[src/rtl/local_inject_queue_if.sv]
// ---------------------------------------------------------------------------
// local_inject_queue_if
//
// Purpose: bundles the PE-side handshake and the router-side inject signals
// of local_inject_queue into one interface.
//
// Signals:
//   pe_valid         PE offers a flit
//   pe_flit          PE flit payload (FLIT_W)
//   pe_ready         queue accepts a flit this cycle
//   localInjectGrant one-hot or zero free-channel grant (NUM_CHANNEL)
//   inject_req       head flit present
//   injectValidOut   registered one-hot channel receiving the flit
//   injectFlitOut    registered injected flit (FLIT_W)
//   starve_flag      head flit waited too long for a free channel
//
// Modports:
//   master - PE / grant stage side (drives pe_valid, pe_flit, localInjectGrant)
//   slave  - the queue itself
// ---------------------------------------------------------------------------
interface local_inject_queue_if #(
    parameter int NUM_CHANNEL = 5,
    parameter int FLIT_W      = 64
);
    logic                   pe_valid;
    logic [FLIT_W-1:0]      pe_flit;
    logic                   pe_ready;
    logic [NUM_CHANNEL-1:0] localInjectGrant;
    logic                   inject_req;
    logic [NUM_CHANNEL-1:0] injectValidOut;
    logic [FLIT_W-1:0]      injectFlitOut;
    logic                   starve_flag;

    modport master (
        output pe_valid,
        output pe_flit,
        output localInjectGrant,
        input  pe_ready,
        input  inject_req,
        input  injectValidOut,
        input  injectFlitOut,
        input  starve_flag
    );

    modport slave (
        input  pe_valid,
        input  pe_flit,
        input  localInjectGrant,
        output pe_ready,
        output inject_req,
        output injectValidOut,
        output injectFlitOut,
        output starve_flag
    );
endinterface

[src/rtl/local_inject_queue.sv]
// ---------------------------------------------------------------------------
// local_inject_queue
//
// Purpose: buffers flits from the local processing element and injects the
// head flit into the router channel pipeline whenever the inject-grant stage
// offers a free channel. The granted channel's slot is driven one cycle after
// the grant is sampled, aligned with the channel pipeline register.
//
// Ports:
//   clk    in   clock, all state on rising edge
//   rst_n  in   asynchronous active-low reset
//   bus    local_inject_queue_if.slave
//          pe_valid/pe_flit/pe_ready   PE push handshake
//          localInjectGrant            one-hot-or-zero channel grant
//          inject_req                  queue non-empty
//          injectValidOut/injectFlitOut registered inject slot
//          starve_flag                 head waited >= STARVE_TH cycles
//
// Parameters: NUM_CHANNEL, FLIT_W, DEPTH (power of two, >= 2),
//             STARVE_TH (1..255)
//
// Optional feature macro: LOCAL_INJECT_STARVE_EN
//   defined   - 8-bit saturating starvation counter drives starve_flag
//   undefined - no counter is built, starve_flag is tied low
// ---------------------------------------------------------------------------
module local_inject_queue #(
    parameter int NUM_CHANNEL = 5,
    parameter int FLIT_W      = 64,
    parameter int DEPTH       = 4,
    parameter int STARVE_TH   = 16
) (
    input  logic                  clk,
    input  logic                  rst_n,
    local_inject_queue_if.slave   bus
);

    localparam int PTR_W = $clog2(DEPTH);
    localparam logic [PTR_W:0] PTR_ONE = (PTR_W+1)'(1);

    // Storage and pointers; the extra MSB of each pointer is the wrap bit.
    logic [FLIT_W-1:0]      mem [DEPTH];
    logic [PTR_W:0]         wrPtr;
    logic [PTR_W:0]         rdPtr;

    logic                   full;
    logic                   empty;
    logic                   push;
    logic                   pop;
    logic                   anyGrant;
    logic [NUM_CHANNEL-1:0] grantLowest;

    logic [NUM_CHANNEL-1:0] injectValidReg;
    logic [FLIT_W-1:0]      injectFlitReg;

    // Status flags come straight from the registered pointers so that
    // pe_ready never depends on a pop happening in the same cycle.
    always_comb begin
        empty = (wrPtr == rdPtr);
        full  = (wrPtr[PTR_W] != rdPtr[PTR_W]) &&
                (wrPtr[PTR_W-1:0] == rdPtr[PTR_W-1:0]);
    end

    // Handshake decode. A multi-hot grant is illegal upstream; isolating the
    // lowest set bit keeps the injected slot strictly one-hot anyway.
    always_comb begin
        anyGrant    = |bus.localInjectGrant;
        grantLowest = bus.localInjectGrant &
                      (~bus.localInjectGrant + NUM_CHANNEL'(1));
        push        = bus.pe_valid && !full;
        pop         = !empty && anyGrant;
    end

    assign bus.pe_ready   = !full;
    assign bus.inject_req = !empty;

    // Pointer registers. Both may move in the same cycle, which keeps
    // occupancy unchanged on simultaneous push and pop.
    always_ff @(posedge clk or negedge rst_n) begin
        if (!rst_n) begin
            wrPtr <= '0;
            rdPtr <= '0;
        end else begin
            if (push) begin
                wrPtr <= wrPtr + PTR_ONE;
            end
            if (pop) begin
                rdPtr <= rdPtr + PTR_ONE;
            end
        end
    end

    // Flit storage has no reset; the pointers alone decide what is valid.
    always_ff @(posedge clk) begin
        if (push) begin
            mem[wrPtr[PTR_W-1:0]] <= bus.pe_flit;
        end
    end

    // Inject slot register. The valid vector is a one-cycle pulse per pop
    // while the flit payload holds its last value between pops.
    always_ff @(posedge clk or negedge rst_n) begin
        if (!rst_n) begin
            injectValidReg <= '0;
            injectFlitReg  <= '0;
        end else if (pop) begin
            injectValidReg <= grantLowest;
            injectFlitReg  <= mem[rdPtr[PTR_W-1:0]];
        end else begin
            injectValidReg <= '0;
        end
    end

    assign bus.injectValidOut = injectValidReg;
    assign bus.injectFlitOut  = injectFlitReg;

`ifdef LOCAL_INJECT_STARVE_EN
    logic [7:0] starveCnt;
    logic [7:0] starveCntNext;
    logic       starveFlagReg;

    // Counts cycles the head flit sits waiting without any free channel.
    // Clearing on pop restarts the count for the next head flit.
    always_comb begin
        starveCntNext = starveCnt;
        if (empty || pop) begin
            starveCntNext = '0;
        end else if (starveCnt != 8'hFF) begin
            starveCntNext = starveCnt + 8'd1;
        end
    end

    // The flag is registered from the next count so it lines up with the
    // counter value it describes.
    always_ff @(posedge clk or negedge rst_n) begin
        if (!rst_n) begin
            starveCnt     <= '0;
            starveFlagReg <= 1'b0;
        end else begin
            starveCnt     <= starveCntNext;
            starveFlagReg <= (starveCntNext >= 8'(STARVE_TH));
        end
    end

    assign bus.starve_flag = starveFlagReg;
`else
    assign bus.starve_flag = 1'b0;
`endif

endmodule

[src/flat_wrapper.sv]
// flat-port wrapper written by rule: the top's interface ports become plain ports
module local_inject_queue_flat 
#(
    parameter int NUM_CHANNEL = 5,
    parameter int FLIT_W      = 64,
    parameter int DEPTH       = 4,
    parameter int STARVE_TH   = 16
)
  (clk, rst_n, bus_pe_valid, bus_pe_flit, bus_localInjectGrant, bus_pe_ready, bus_inject_req, bus_injectValidOut, bus_injectFlitOut, bus_starve_flag);
  local_inject_queue_if #(.NUM_CHANNEL(NUM_CHANNEL), .FLIT_W(FLIT_W)) bus_i ();
  input  logic clk;
  input  logic rst_n;
  input wire logic [$bits(bus_i.pe_valid)-1:0] bus_pe_valid;
  input wire logic [$bits(bus_i.pe_flit)-1:0] bus_pe_flit;
  input wire logic [$bits(bus_i.localInjectGrant)-1:0] bus_localInjectGrant;
  output wire logic [$bits(bus_i.pe_ready)-1:0] bus_pe_ready;
  output wire logic [$bits(bus_i.inject_req)-1:0] bus_inject_req;
  output wire logic [$bits(bus_i.injectValidOut)-1:0] bus_injectValidOut;
  output wire logic [$bits(bus_i.injectFlitOut)-1:0] bus_injectFlitOut;
  output wire logic [$bits(bus_i.starve_flag)-1:0] bus_starve_flag;
  assign bus_i.pe_valid = bus_pe_valid;
  assign bus_i.pe_flit = bus_pe_flit;
  assign bus_i.localInjectGrant = bus_localInjectGrant;
  assign bus_pe_ready = bus_i.pe_ready;
  assign bus_inject_req = bus_i.inject_req;
  assign bus_injectValidOut = bus_i.injectValidOut;
  assign bus_injectFlitOut = bus_i.injectFlitOut;
  assign bus_starve_flag = bus_i.starve_flag;
  local_inject_queue #(.NUM_CHANNEL(NUM_CHANNEL), .FLIT_W(FLIT_W), .DEPTH(DEPTH), .STARVE_TH(STARVE_TH)) u_core (.clk(clk), .rst_n(rst_n), .bus(bus_i));
endmodule
[config.mk]
export PLATFORM = asap7
export DESIGN_NAME = local_inject_queue_flat
export DESIGN_NICKNAME = d
export VERILOG_FILES = /design/src/rtl/local_inject_queue_if.sv /design/src/rtl/local_inject_queue.sv /design/src/flat_wrapper.sv
export SDC_FILE = /design/constraint.sdc
export NUM_CORES = 1
export LEC_CHECK = 0
export BUFFER_PORTS_ARGS = -buffer_cell BUFx2_ASAP7_75t_R
export CORE_ASPECT_RATIO = 1.2
export CORE_UTILIZATION = 60
export CORNER = BC
export CTS_CLUSTER_SIZE = 40
export DETAILED_ROUTE_END_ITERATION = 12
export GPL_TIMING_DRIVEN = 0
export PLACE_DENSITY = 0.82
export SLEW_MARGIN = 0
export SYNTH_ARGS = -nofsm -noshare
export SYNTH_HDL_FRONTEND = slang
export SYNTH_SLANG_ARGS = --single-unit
[constraint.sdc]
# times in ps, capacitances in fF
create_clock -name clk -period 350 [get_ports clk]
set_input_delay 17.5 -clock clk [delete_from_list [all_inputs] [get_ports clk]]
set_output_delay 17.5 -clock clk [all_outputs]
set_load 5 [all_outputs]
; ---- Word level (Yosys, flattened, before mapping)
; Memories as Yosys holds them, arrays and structs flattened. A register that Yosys moved wholly into a read port is not among the register bits.
; Cells that the tools add are included.
; Widths: inputs -> output; s select.
[word_totals]
register_bits = 11
latchBits = 0
ram_bits = 256
rom_bits = 0
in_bits = 72
output_inout_bits = 72
wordCells = 22
mem_count = 1
[memory_table]
columns = name, words, word_bits, read_ports, rd_clocked_by_memory_dff, wr, line
row1 = u_core.mem, 4, 64, 1, 1, 1, local_inject_queue.sv:41  ; logic [FLIT_W-1:0] mem [DEPTH];
[classes]
add_sub_neg = 3
multipliers = 0
div_mod_pow = 0
magnitude_cmp = 0
n_eq_ne = 3
n_shift = 0
mux = 3
bitwise_logic = 2
n_reduce_logical = 7
[ops]
columns = operator, count
row1 = $add 3x1->3 const B, 2
row2 = $add 5x1->5 const B, 1
row3 = $and 5x5->5, 1
row4 = $mux 5, 1
row5 = $not 5->5, 1
row6 = $reduce_or 5->1, 1
row7 = $eq 3x3->1, 1
row8 = $logic_and 1x1->1, 3
row9 = $logic_not 1->1, 3
row10 = $eq 2x2->1, 1
row11 = $mux 1, 2
row12 = $ne 1x1->1, 1

; ---- Logic depth before layout (Yosys ltp)
; Gate-level depths: netlist of run 1.
[logic_depth]
word_depth = 6
ltp_mapped = 7
mapped_depth_nobuf = 4

; ---- Least setup slack after synthesis of run 1
; No wires, ideal clock.
[synth_timing]
kind = reg-to-reg
start = register u_core.rdPtr[0]
end = memory u_core.mem[3][14]
t_arrival_ps = 187.3
t_required_ps = 335.0
slack_ps = 147.7
stages_incl_launch_ff = 7
period_less_slack_ps = 202.3
cell_sequence = DFFASRHQNx1 XNOR2x1 NAND3x2 AND4x1 BUFx6f BUFx6f OA21x2
[synth_via]
elab_chain_len = 6
[synth_rtl]
columns = item, line
row1 = from (decl), local_inject_queue.sv:43  ; logic [PTR_W:0] rdPtr;
row2 = from (signal assigned), local_inject_queue.sv:87  ; rdPtr <= rdPtr + PTR_ONE;
row3 = $eq 2x2->1, local_inject_queue.sv:60  ; (wrPtr[PTR_W-1:0] == rdPtr[PTR_W-1:0]);
row4 = $logic_and 1x1->1, local_inject_queue.sv:59  ; full = (wrPtr[PTR_W] != rdPtr[PTR_W]) &&
row5 = $logic_not 1->1, --
row6 = via bus_pe_ready, flat_wrapper.sv:16  ; output wire logic [$bits(bus_i.pe_ready)-1:0] bus_pe_ready;
row7 = $logic_and 1x1->1, local_inject_queue.sv:69  ; push = bus.pe_valid && !full;
row8 = $mux 1, local_inject_queue.sv:94  ; if (push) begin
row9 = $mux 1 (implied by the code), local_inject_queue.sv:95  ; mem[wrPtr[PTR_W-1:0]] <= bus.pe_flit;
row10 = to (decl), local_inject_queue.sv:41
; The timed path passes the listed nets, and every way through them passes these cells.

; ---- Worst setup path in the final report of run 1
[layout_timing]
start = register u_core.rdPtr[0]
end = output bus_inject_req
[layout_via]
elab_chain_len = 2
[layout_rtl]
columns = item, line
row1 = $eq 3x3->1, local_inject_queue.sv:58  ; empty = (wrPtr == rdPtr);
row2 = $logic_not 1->1, local_inject_queue.sv:74  ; assign bus.inject_req = !empty;
row3 = to (decl), flat_wrapper.sv:17  ; output wire logic [$bits(bus_i.inject_req)-1:0] bus_inject_req;
; No other way between the ends.

==> run_results.csv, run 1 <==
group,metric,value,unit
status,status,"complete, no violations",
die,placementRows,78,
route,drcViolationCount,0,
timing,max_freq,4.20,GHz
synthesis,synth-simple-area-share,18.9,%
die,ios,144,
synthesis,synth_fa_ha_area_share,0,%
route,vias_per_cell,7.09,
synthesis,synth_xor_xnor_area_share,0.659,%
synthesis,yosysTopAreaCellShare,33.4,%
critical_path,r2r_start,"u_core.rdPtr[0]",
synthesis,avgSynthCellArea,0.134,µm²
route,drt_wl_total,5190,µm
critical_path,critPathTopFamily,"flip-flops",
critical_path,path_cells,"XOR2x2 -> OR3x1 -> BUFx3 -> BUFx2",
cts,cts-buffers-inserted,37,
critical_path,timing.rr.end,"u_core.mem[1][4]",
hold_path,hold_class,"in -> reg",
critical_path,cp-start-kind,"flip-flop",
global_route,grt_pass1_wl,8180,µm
hold_path,hp-start,"bus_pe_flit[42]",
global_route,grt_overflow,0,
synthesis,synthTopCellsByArea,"DFFHQNx1 33%, OA21x2 15%, DFFASRHQNx1 13%",
power,p_clk_share,12.0,%
power,p_per_area,34400,mW/mm²
timing,rsz0062_at_grt,"false",
cts,path_clk_slew,13,ps
route,routedWlPerCell,2.13,µm
timing,min_period,238,ps
place,place.gp.congestion,0.586,
route,vias,17239,
cts,cts_tree,"built",
die,start_util,60.5,%
timing,final_max_slew_viol_count,0,
hold_path,min_to,"u_core.mem[1][42]",
timing,min_period_over_period,68.0,%
synthesis,yosysUniqueCellTypes,32,
synthesis,netlist_instances,1674,
finish,nNetsFinal,2322,
synthesis,yosysTopAreaCell,"DFFHQNx1",
global_route,grt_pass1_vias,16479,
critical_path,r2r_setup_slack,117,ps
place,place_area,242,µm²
finish,insertedDiodeCount,0,
place,dpl.hpwl,3350,µm
synthesis,synthFlopType,"DFFHQNx1",
critical_path,worstSetupPathType,"reg -> out",
cts,htreeDepth,2,
power,p_leak,0.159,µW
synthesis,synth-seq-cells,331,
power,peakVddDrop,9.48,mV
hold_path,min_path_cells,6,
critical_path,slowest_stage,"DFFASRHQNx1",
cts,clk_latency,72,ps
global_route,grt_max_degree,76,
power,power.internal,5990,µW
critical_path,max_stage_delay,58,ps
critical_path,path_buf_inv,2,
cts,cts.path.max_buffers,3,
global_route,track_usage,13.7,%
finish,layout.cells.non_filler,2433,
synthesis,synth_compound_area_share,25.0,%
finish,drive_above_1_share,49.7,%
finish,area_growth,22.7,%
route,drt_iter0_drc,324,
synthesis,synth_comb_area_leader,"compound AO/OA/AOI/OAI gates",
synthesis,synth_area,224,µm²
power,p_total,9420,µW
power,power_frac_comb,54.6,%
route,firstDrtPassIters,4,
critical_path,required,333,ps
die,die_area,454,µm²
synthesis,synth-async-reset-ratio,22.7,%
cts,cts.sinks,331,
critical_path,arrival,221,ps
cts,clockRootBuffer,"BUFx4",
timing,hold_violations,0,
critical_path,r2r_cells,7,
power,power.switching,3430,µW
power,seqPwrFrac,33.4,%
critical_path,crit_fanout,5,
power,switching_share,36.4,%
route,route.antenna.remaining_nets,0,
timing,setup_tns,0,ps
synthesis,ys_seq_area_share,46.1,%
die,dieHeight,23.1,µm
timing,skew,5.16,ps
flow_run,maxCapViolCount,0,
synthesis,synthMostInstantiatedCell,"OA21x2",
die,fp.coreArea,370,µm²
place,dp.cells,2046,
finish,design_area,274,µm²
timing,relSlewSlack,11.6,%
synthesis,yosys_warnings,1,
die,die_w,19.6,µm
critical_path,endpoint_kind,"output pin",
timing,setup_violations,0,
place,port_buffers,142,
timing,worstMarginPinSlew,283,ps
cts,post_cts.repair.setup_buffers,0,
synthesis,yosys-top-cells-count,"321 x OA21x2, 257 x NAND2x1, 256 x DFFHQNx1",
## worst register-to-register path: cells and delay by family (launching register included)
kind | cells | stage delay [ps]
compound gates | 2 | 44
buf+inv | 4 | 91
flops | 1 | 58
xor+xnor | 1 | 33
## through the flow
step / util [%] / hold slack, ps / setup slack, ps
floorplan: - / 0.597 / 148
global placement: 65.4 / 31.1 / 129
detailed placement: 65.4 / 30.8 / 129
CTS: 74.1 / 0.0189 / 112
global route: 74.2 / 0.727 / 104
finish: 74.2 / 2.38 / 112
## power by group through the flow
| stage | Combinational, µW | Sequential, µW | Clock [µW] |
|---|---|---|---|
| floorplan | 4160 | 3160 | 0 |
| global placement | 4790 | 3180 | 0 |
| detailed placement | 4840 | 3190 | 0 |
| CTS | 5100 | 3150 | 1130 |
| global route | 5340 | 3180 | 1180 |
| finish | 5140 | 3150 | 1130 |
## worst max path at each step
stage	startpoint	to	slack [ps]	cells past startpoint
global route	u_core.rdPtr[0]	bus_inject_req	104	4
detailed placement	u_core.rdPtr[0]	u_core.mem[2][32]	129	5
finish	u_core.rdPtr[0]	bus_inject_req	112	4
global placement	u_core.rdPtr[2]	u_core.bus.injectFlitOut[17]	129	6
CTS	u_core.rdPtr[0]	bus_inject_req	112	4
floorplan	u_core.rdPtr[0]	u_core.mem[3][14]	148	6
## repair_timing
item / CTS / global route
resized for setup: 0 / 0
hold buffers: 315 / 6
endpoints found under the hold margin: 265 / 7
## cell usage in the layout (no fill, tap or decap), drive strengths merged
cell type / instances
BUF: 667
OA21: 321
NAND2: 258
DFFHQN: 256
INV: 210
DFFASRHQN: 75
TIEHI: 75
OR3: 65
OA211: 64
AO21: 64
OR2: 64
OAI22: 64
OR4: 64
XNOR2: 6
NOR2: 4
AND3: 4
XOR2: 3
AND4: 2
AND2: 2
AO31: 2
NAND3: 2
OR5: 1
OA31: 1
AND5: 1
AOI21: 1
TIELO: 1
## metal layers
layer  global-route usage [%]  vias up  routed length [µm]
M6                          0        0                   0
M3                       30.4     1149                2690
M4                       3.03      139                 599
M1                          -     6627                   -
M5                       2.69        0                 130
M7                          0        -                   0
M2                       30.4     9324                1770
## final cells by class
type	instances	area (µm²)
sequential	331	103
multi-input combinational	993	99.6
fill	1781	95.4
timing repair buffer	463	33.8
buffer	143	11.8
inverter	205	8.97
clock buffer	61	8.85
tap	156	4.55
tie	76	3.32
clock inverter	5	0.306
## registers in the layout, summed over array words and instances (netlist names)
| signal | cells |
|---|---|
| u_core.bus.injectValidOut | 5 |
| u_core.wrPtr | 3 |
| u_core.bus.injectFlitOut | 64 |
| u_core.mem | 256 |
| u_core.rdPtr | 3 |
## cells by family after synthesis
kind of cell	Yosys count
buffers and inverters	348
AOI/OAI and AO/OA	517
DFF	331
and+or+nand+nor	467
xor gates and xnor gates	9
other	2
(Power assumes the default switching activity.)
==> run 2: changes to the inputs <==
- clock period: 350 -> 235 ps (I/O delays scaled with it)
==> run_results.csv, run 2 (same netlist as run 1, synthesis figures left out) <==
group,metric,value,unit
place,place.gp.congestion,0.586,
timing,min_period_over_period,99.1,%
critical_path,worstSetupPathType,"reg -> reg",
timing,setup_violations,0,
place,port_buffers,142,
finish,final_common_cell,"BUFx2",
route,drcViolationCount,0,
critical_path,max_stage_delay,57,ps
finish,layout_common_cells,"622 x BUFx2, 321 x OA21x2, 257 x NAND2x1, 256 x DFFHQNx1, 208 x INVx1",
place,place_area,242,µm²
place,dp.cells,2046,
cts,cts_tree,"built",
finish,area_growth,23.9,%
power,switching_share,36.4,%
timing,min_period,233,ps
route,vias_per_cell,7.08,
finish,layout.cells.non_filler,2468,
cts,cts.sinks,331,
route,firstDrtPassIters,4,
cts,clk_latency,72,ps
critical_path,crit_path_start,"u_core.rdPtr[0]",
finish,drive_above_1_share,50.5,%
cts,path_clk_slew,15,ps
die,dieHeight,23.1,µm
hold_path,hold_class,"in -> reg",
route,vias,17477,
cts,cts.path.max_buffers,3,
finish,nNetsFinal,2357,
timing,relSlewSlack,7.99,%
hold_path,hp-start,"bus_localInjectGrant[0]",
power,seqPwrFrac,33.3,%
timing,skew,4.94,ps
critical_path,required,298,ps
critical_path,path_cells,"XNOR2x1 -> AO31x2 -> BUFx3 -> BUFx6f -> BUFx4f -> OAI22x1 -> BUFx2",
power,power.switching,5120,µW
critical_path,r2r_start,"u_core.rdPtr[0]",
finish,design_area,277,µm²
die,die_area,454,µm²
timing,final_max_slew_viol_count,0,
critical_path,arrival,296,ps
power,power.internal,8940,µW
power,p_leak,0.161,µW
finish,largest_reg_flops,256,
critical_path,slowest_stage,"DFFASRHQNx1",
global_route,grt_pass1_vias,16656,
route,drt_iter0_drc,321,
status,status,"complete, no violations",
timing,max_freq,4.29,GHz
cts,clockRootBuffer,"BUFx4",
cts,cts-buffers-inserted,37,
critical_path,cp-start-kind,"flip-flop",
route,routedWlPerCell,2.13,µm
route,route.antenna.remaining_nets,0,
die,fp.coreArea,370,µm²
die,placementRows,78,
cts,htreeDepth,2,
critical_path,endpoint_kind,"flip-flop",
die,ios,144,
global_route,grt_max_degree,76,
finish,insertedDiodeCount,0,
power,peakVddDrop,14.3,mV
place,dpl.hpwl,3350,µm
power,p_per_area,50800,mW/mm²
timing,hold_violations,0,
route,drt_wl_total,5260,µm
die,start_util,60.5,%
critical_path,crit_fanout,10,
flow_run,maxCapViolCount,0,
timing,rsz0062_at_grt,"true",
power,power_frac_comb,54.7,%
power,p_clk_share,12.0,%
die,die_w,19.6,µm
global_route,track_usage,13.9,%
global_route,grt_overflow,0,
timing,worstMarginPinSlew,294,ps
global_route,grt_pass1_wl,8300,µm
critical_path,r2r_setup_slack,2,ps
run 2: changes by cell type in the layout (fill, tap and decap cells not counted), sizes merged:
cell  before  now
BUF      667  702
run 2: cell type report:
class	count	area (µm²)
buffer	143	11.8
clock buffer	61	8.85
clock inverter	5	0.306
fill	1755	92.7
inverter	205	8.97
multi-input combinational	993	99.6
sequential	331	103
tap	156	4.55
tie	76	3.32
timing repair buffer	498	36.4
run 2: critical path, delay by kind of cell, from the launching register on:
kind,cells,cell delay (ps)
buffers and inverters,4,87
flip-flops,1,57
AO/OA/AOI/OAI,2,40
XOR/XNOR,1,32
run 2: timing repair:
item                       4_1_cts  5_1_grt
hold buffers                   355        1
setup endpoints to repair        0        2
resized for setup                0        4
setup buffers                    0        0
hold endpoints to repair       275        1
run 2: worst paths after layout:
check | end | depth (start not counted)
setup / recovery | u_core.mem[1][57] | 7
hold / removal | u_core.bus.injectValidOut[0] | 6
setup reg to reg | u_core.mem[1][57] | 7
hold reg to reg | u_core.mem[1][24] | 1
max in group asynchronous | u_core.bus.injectFlitOut[45] | 3
min in group asynchronous | u_core.bus.injectFlitOut[10] | 3
run 2: layer usage:
layer,wire [µm],GRT usage (%),up-vias
M1,-,-,6697
M2,1790,30.7,9466
M3,2730,30.9,1173
M4,589,2.99,141
M5,149,2.96,0
M6,0,0,0
M7,0,0,-
run 2: power groups by stage:
stage	logic, µW	registers (µW)	clock network [µW]
floorplan	6200	4700	0
global placement	7140	4740	0
detailed placement	7210	4750	0
CTS	7610	4680	1690
global route	7970	4730	1750
finish	7690	4690	1690
run 2: metrics by stage:
| stage | total power (µW) | hold WS [ps] | setup TNS, ps | utilization, % | worst slack, ps |
|---|---|---|---|---|---|
| 2_1_floorplan | 10900 | -5.15 | 0 | - | 32.7 |
| 3_3_place_gp | 11900 | 25.4 | 0 | 65.4 | 13.6 |
| 3_5_place_dp | 12000 | 25.1 | 0 | 65.4 | 13.7 |
| 4_1_cts | 14000 | 1.67 | 0 | 74.9 | 2.63 |
| 5_1_grt | 14500 | 2.73 | -2.72 | 74.9 | -2.72 |
| 6_report | 14100 | 4.49 | 0 | 74.9 | 2.12 |
==> run 3: changes to the inputs <==
- CELL_PAD_IN_SITES_DETAIL_PLACEMENT: default -> 0
- CELL_PAD_IN_SITES_GLOBAL_PLACEMENT: default -> 1
- CORE_UTILIZATION: 60 -> 48
- HOLD_SLACK_MARGIN: default -> 5.0
- PLACE_DENSITY: 0.82 -> default
- PLACE_DENSITY_LB_ADDON: default -> 0.1
==> run_results.csv, run 3 (same netlist as run 1, synthesis figures left out) <==
group,metric,value,unit
route,vias_per_cell,6.91,
finish,seq_area,103,µm²
place,place.gp.congestion,0.547,
route,vias,16956,
timing,setup_tns,0,ps
global_route,track_usage,11.7,%
route,drcViolationCount,0,
critical_path,r2r_cells,8,
place,dpl.hpwl,3660,µm
critical_path,worst_path_most_repeated_cell,"BUFx3",
critical_path,r2r_start,"u_core.rdPtr[0]",
timing,min_period,229,ps
die,dieHeight,25.6,µm
global_route,grt_max_degree,76,
place,port_buffers,142,
route,route.m3.wl,2730,µm
global_route,grt_overflow,0,
finish,nNetsFinal,2341,
flow_run,maxCapViolCount,0,
finish,multi_input_area,99.6,µm²
route,drt_iter0_drc,315,
finish,finish.utilization,59.9,%
global_route,use_m4,1.72,%
cts,cts.path.max_buffers,3,
critical_path,max_stage_delay,58,ps
critical_path,critPathTopFamily,"buffers and inverters",
power,p_leak,0.161,µW
route,drt_wl_total,5440,µm
place,place_area,242,µm²
timing,relSlewSlack,12.3,%
power,p_clk_share,12.0,%
power,power.switching,5130,µW
global_route,use_m3,25.3,%
finish,design_area,276,µm²
global_route,busiest_layer,"M2",
cts,path_clk_slew,14,ps
timing,skew,5.72,ps
finish,area_growth,23.7,%
die,die_w,21.7,µm
critical_path,path_buf_inv,4,
die,start_util,48.4,%
critical_path,required,298,ps
power,p_per_area,50900,mW/mm²
status,status,"complete, no violations",
power,switching_share,36.4,%
power,seqPwrFrac,33.2,%
timing,max_freq,4.36,GHz
finish,drive_above_1_share,49.9,%
critical_path,path_cells,"XNOR2x1 -> BUFx3 -> NAND3x2 -> AND3x1 -> BUFx3 -> BUFx6f -> OAI22x1 -> BUFx2",
route,route.antenna.remaining_nets,0,
critical_path,worstSetupPathType,"reg -> reg",
critical_path,cp-start-kind,"flip-flop",
global_route,grt_pass1_wl,8390,µm
timing,worstMarginPinSlew,281,ps
route,routedWlPerCell,2.22,µm
die,ios,144,
finish,insertedDiodeCount,0,
cts,clk_latency,67,ps
critical_path,arrival,292,ps
cts,htreeDepth,1,
critical_path,timing.rr.end,"u_core.mem[1][40]",
power,power_frac_comb,54.8,%
hold_path,hold_class,"in -> async",
route,firstDrtPassIters,4,
route,wl_m4,363,µm
finish,layout_common_cells,"608 x BUFx2, 321 x OA21x2, 257 x NAND2x1, 256 x DFFHQNx1, 206 x INVx1",
cts,clockRootBuffer,"BUFx8",
cts,cts.sinks,331,
critical_path,slowest_stage,"DFFASRHQNx1",
timing,min_period_over_period,97.6,%
power,peakVddDrop,12.3,mV
critical_path,crit_fanout,10,
die,fp.coreArea,462,µm²
die,placementRows,87,
power,power.internal,8950,µW
finish,largest_reg_flops,256,
cts,cts-buffers-inserted,18,
die,die_area,556,µm²
timing,setup_violations,0,
finish,final_common_cell,"BUFx2",
timing,final_max_slew_viol_count,0,
timing,hold_violations,0,
cts,cts_tree,"built",
finish,fillers,2582,
route,wirelength_m2,2230,µm
global_route,grt_pass1_vias,15905,
global_route,use_m2,27.5,%
critical_path,endpoint_kind,"flip-flop",
critical_path,r2r_setup_slack,6,ps
-- run 3: worst max-delay path by stage --
| stage | startpoint | to | slack, ps | cells after the start |
|---|---|---|---|---|
| 4_1_cts | u_core.rdPtr[0] | u_core.mem[1][40] | 5 | 7 |
| 3_3_place_gp | u_core.rdPtr[0] | u_core.mem[2][41] | 10 | 5 |
| 2_1_floorplan | u_core.rdPtr[0] | u_core.mem[3][14] | 33 | 6 |
| 6_report | u_core.rdPtr[0] | u_core.mem[1][40] | 6 | 8 |
| 5_1_grt | u_core.wrPtr[0] | u_core.mem[1][40] | -0.1 | 8 |
| 3_5_place_dp | u_core.rdPtr[0] | u_core.mem[2][8] | 10 | 5 |
-- run 3: worst reg2reg max path, delay by kind of cell (launching register included) --
family / cells / stage delay, ps
buffers and inverters: 4 / 88
DFF: 1 / 58
and+or+nand+nor: 2 / 33
xor gates and xnor gates: 1 / 29
AOI/OAI and AO/OA: 1 / 19
-- run 3: what timing repair did --
action,CTS,global route
gates resized for setup,0,5
endpoints found under the hold margin,277,0
endpoints found under the setup margin,0,30
hold buffers,356,0
setup buffers,0,3
-- run 3: power groups by stage --
stage / combinational (µW) / clock, µW / sequential, µW
5_1_grt: 8050 / 1760 / 4720
4_1_cts: 7680 / 1700 / 4680
3_3_place_gp: 7230 / 0 / 4740
3_5_place_dp: 7270 / 0 / 4750
2_1_floorplan: 6200 / 0 / 4700
6_report: 7720 / 1690 / 4670
-- run 3: cell type report --
class | instances | share of cell area (%)
well taps | 174 | 1.84
plain buffers | 143 | 4.28
inverters | 205 | 3.24
clock inverters | 6 | 0.158
clock buffers | 26 | 2.72
repair buffers | 501 | 13.2
multi-input cells | 993 | 36.0
flip-flops and latches | 331 | 37.3
tie cells | 76 | 1.20
-- run 3: stage by stage --
stage	worst slack [ps]	power (µW)	std cells	hold WS [ps]
final	5.68	14100	2455	2.58
after global routing	-0.105	14500	2455	7.47
after CTS	4.57	14100	2452	6.05
after detailed placement	9.81	12000	2064	30.6
after global placement	10.4	12000	2064	30.3
after floorplan	32.7	10900	1748	-5.15
-- run 3: per-layer routing --
layer  vias to the layer above  share of wire, %
M5                           0               2.2
M4                         118               6.7
M1                        6648                 -
M7                           -                 0
M2                        9398                41
M6                           0                 0
M3                         792                50
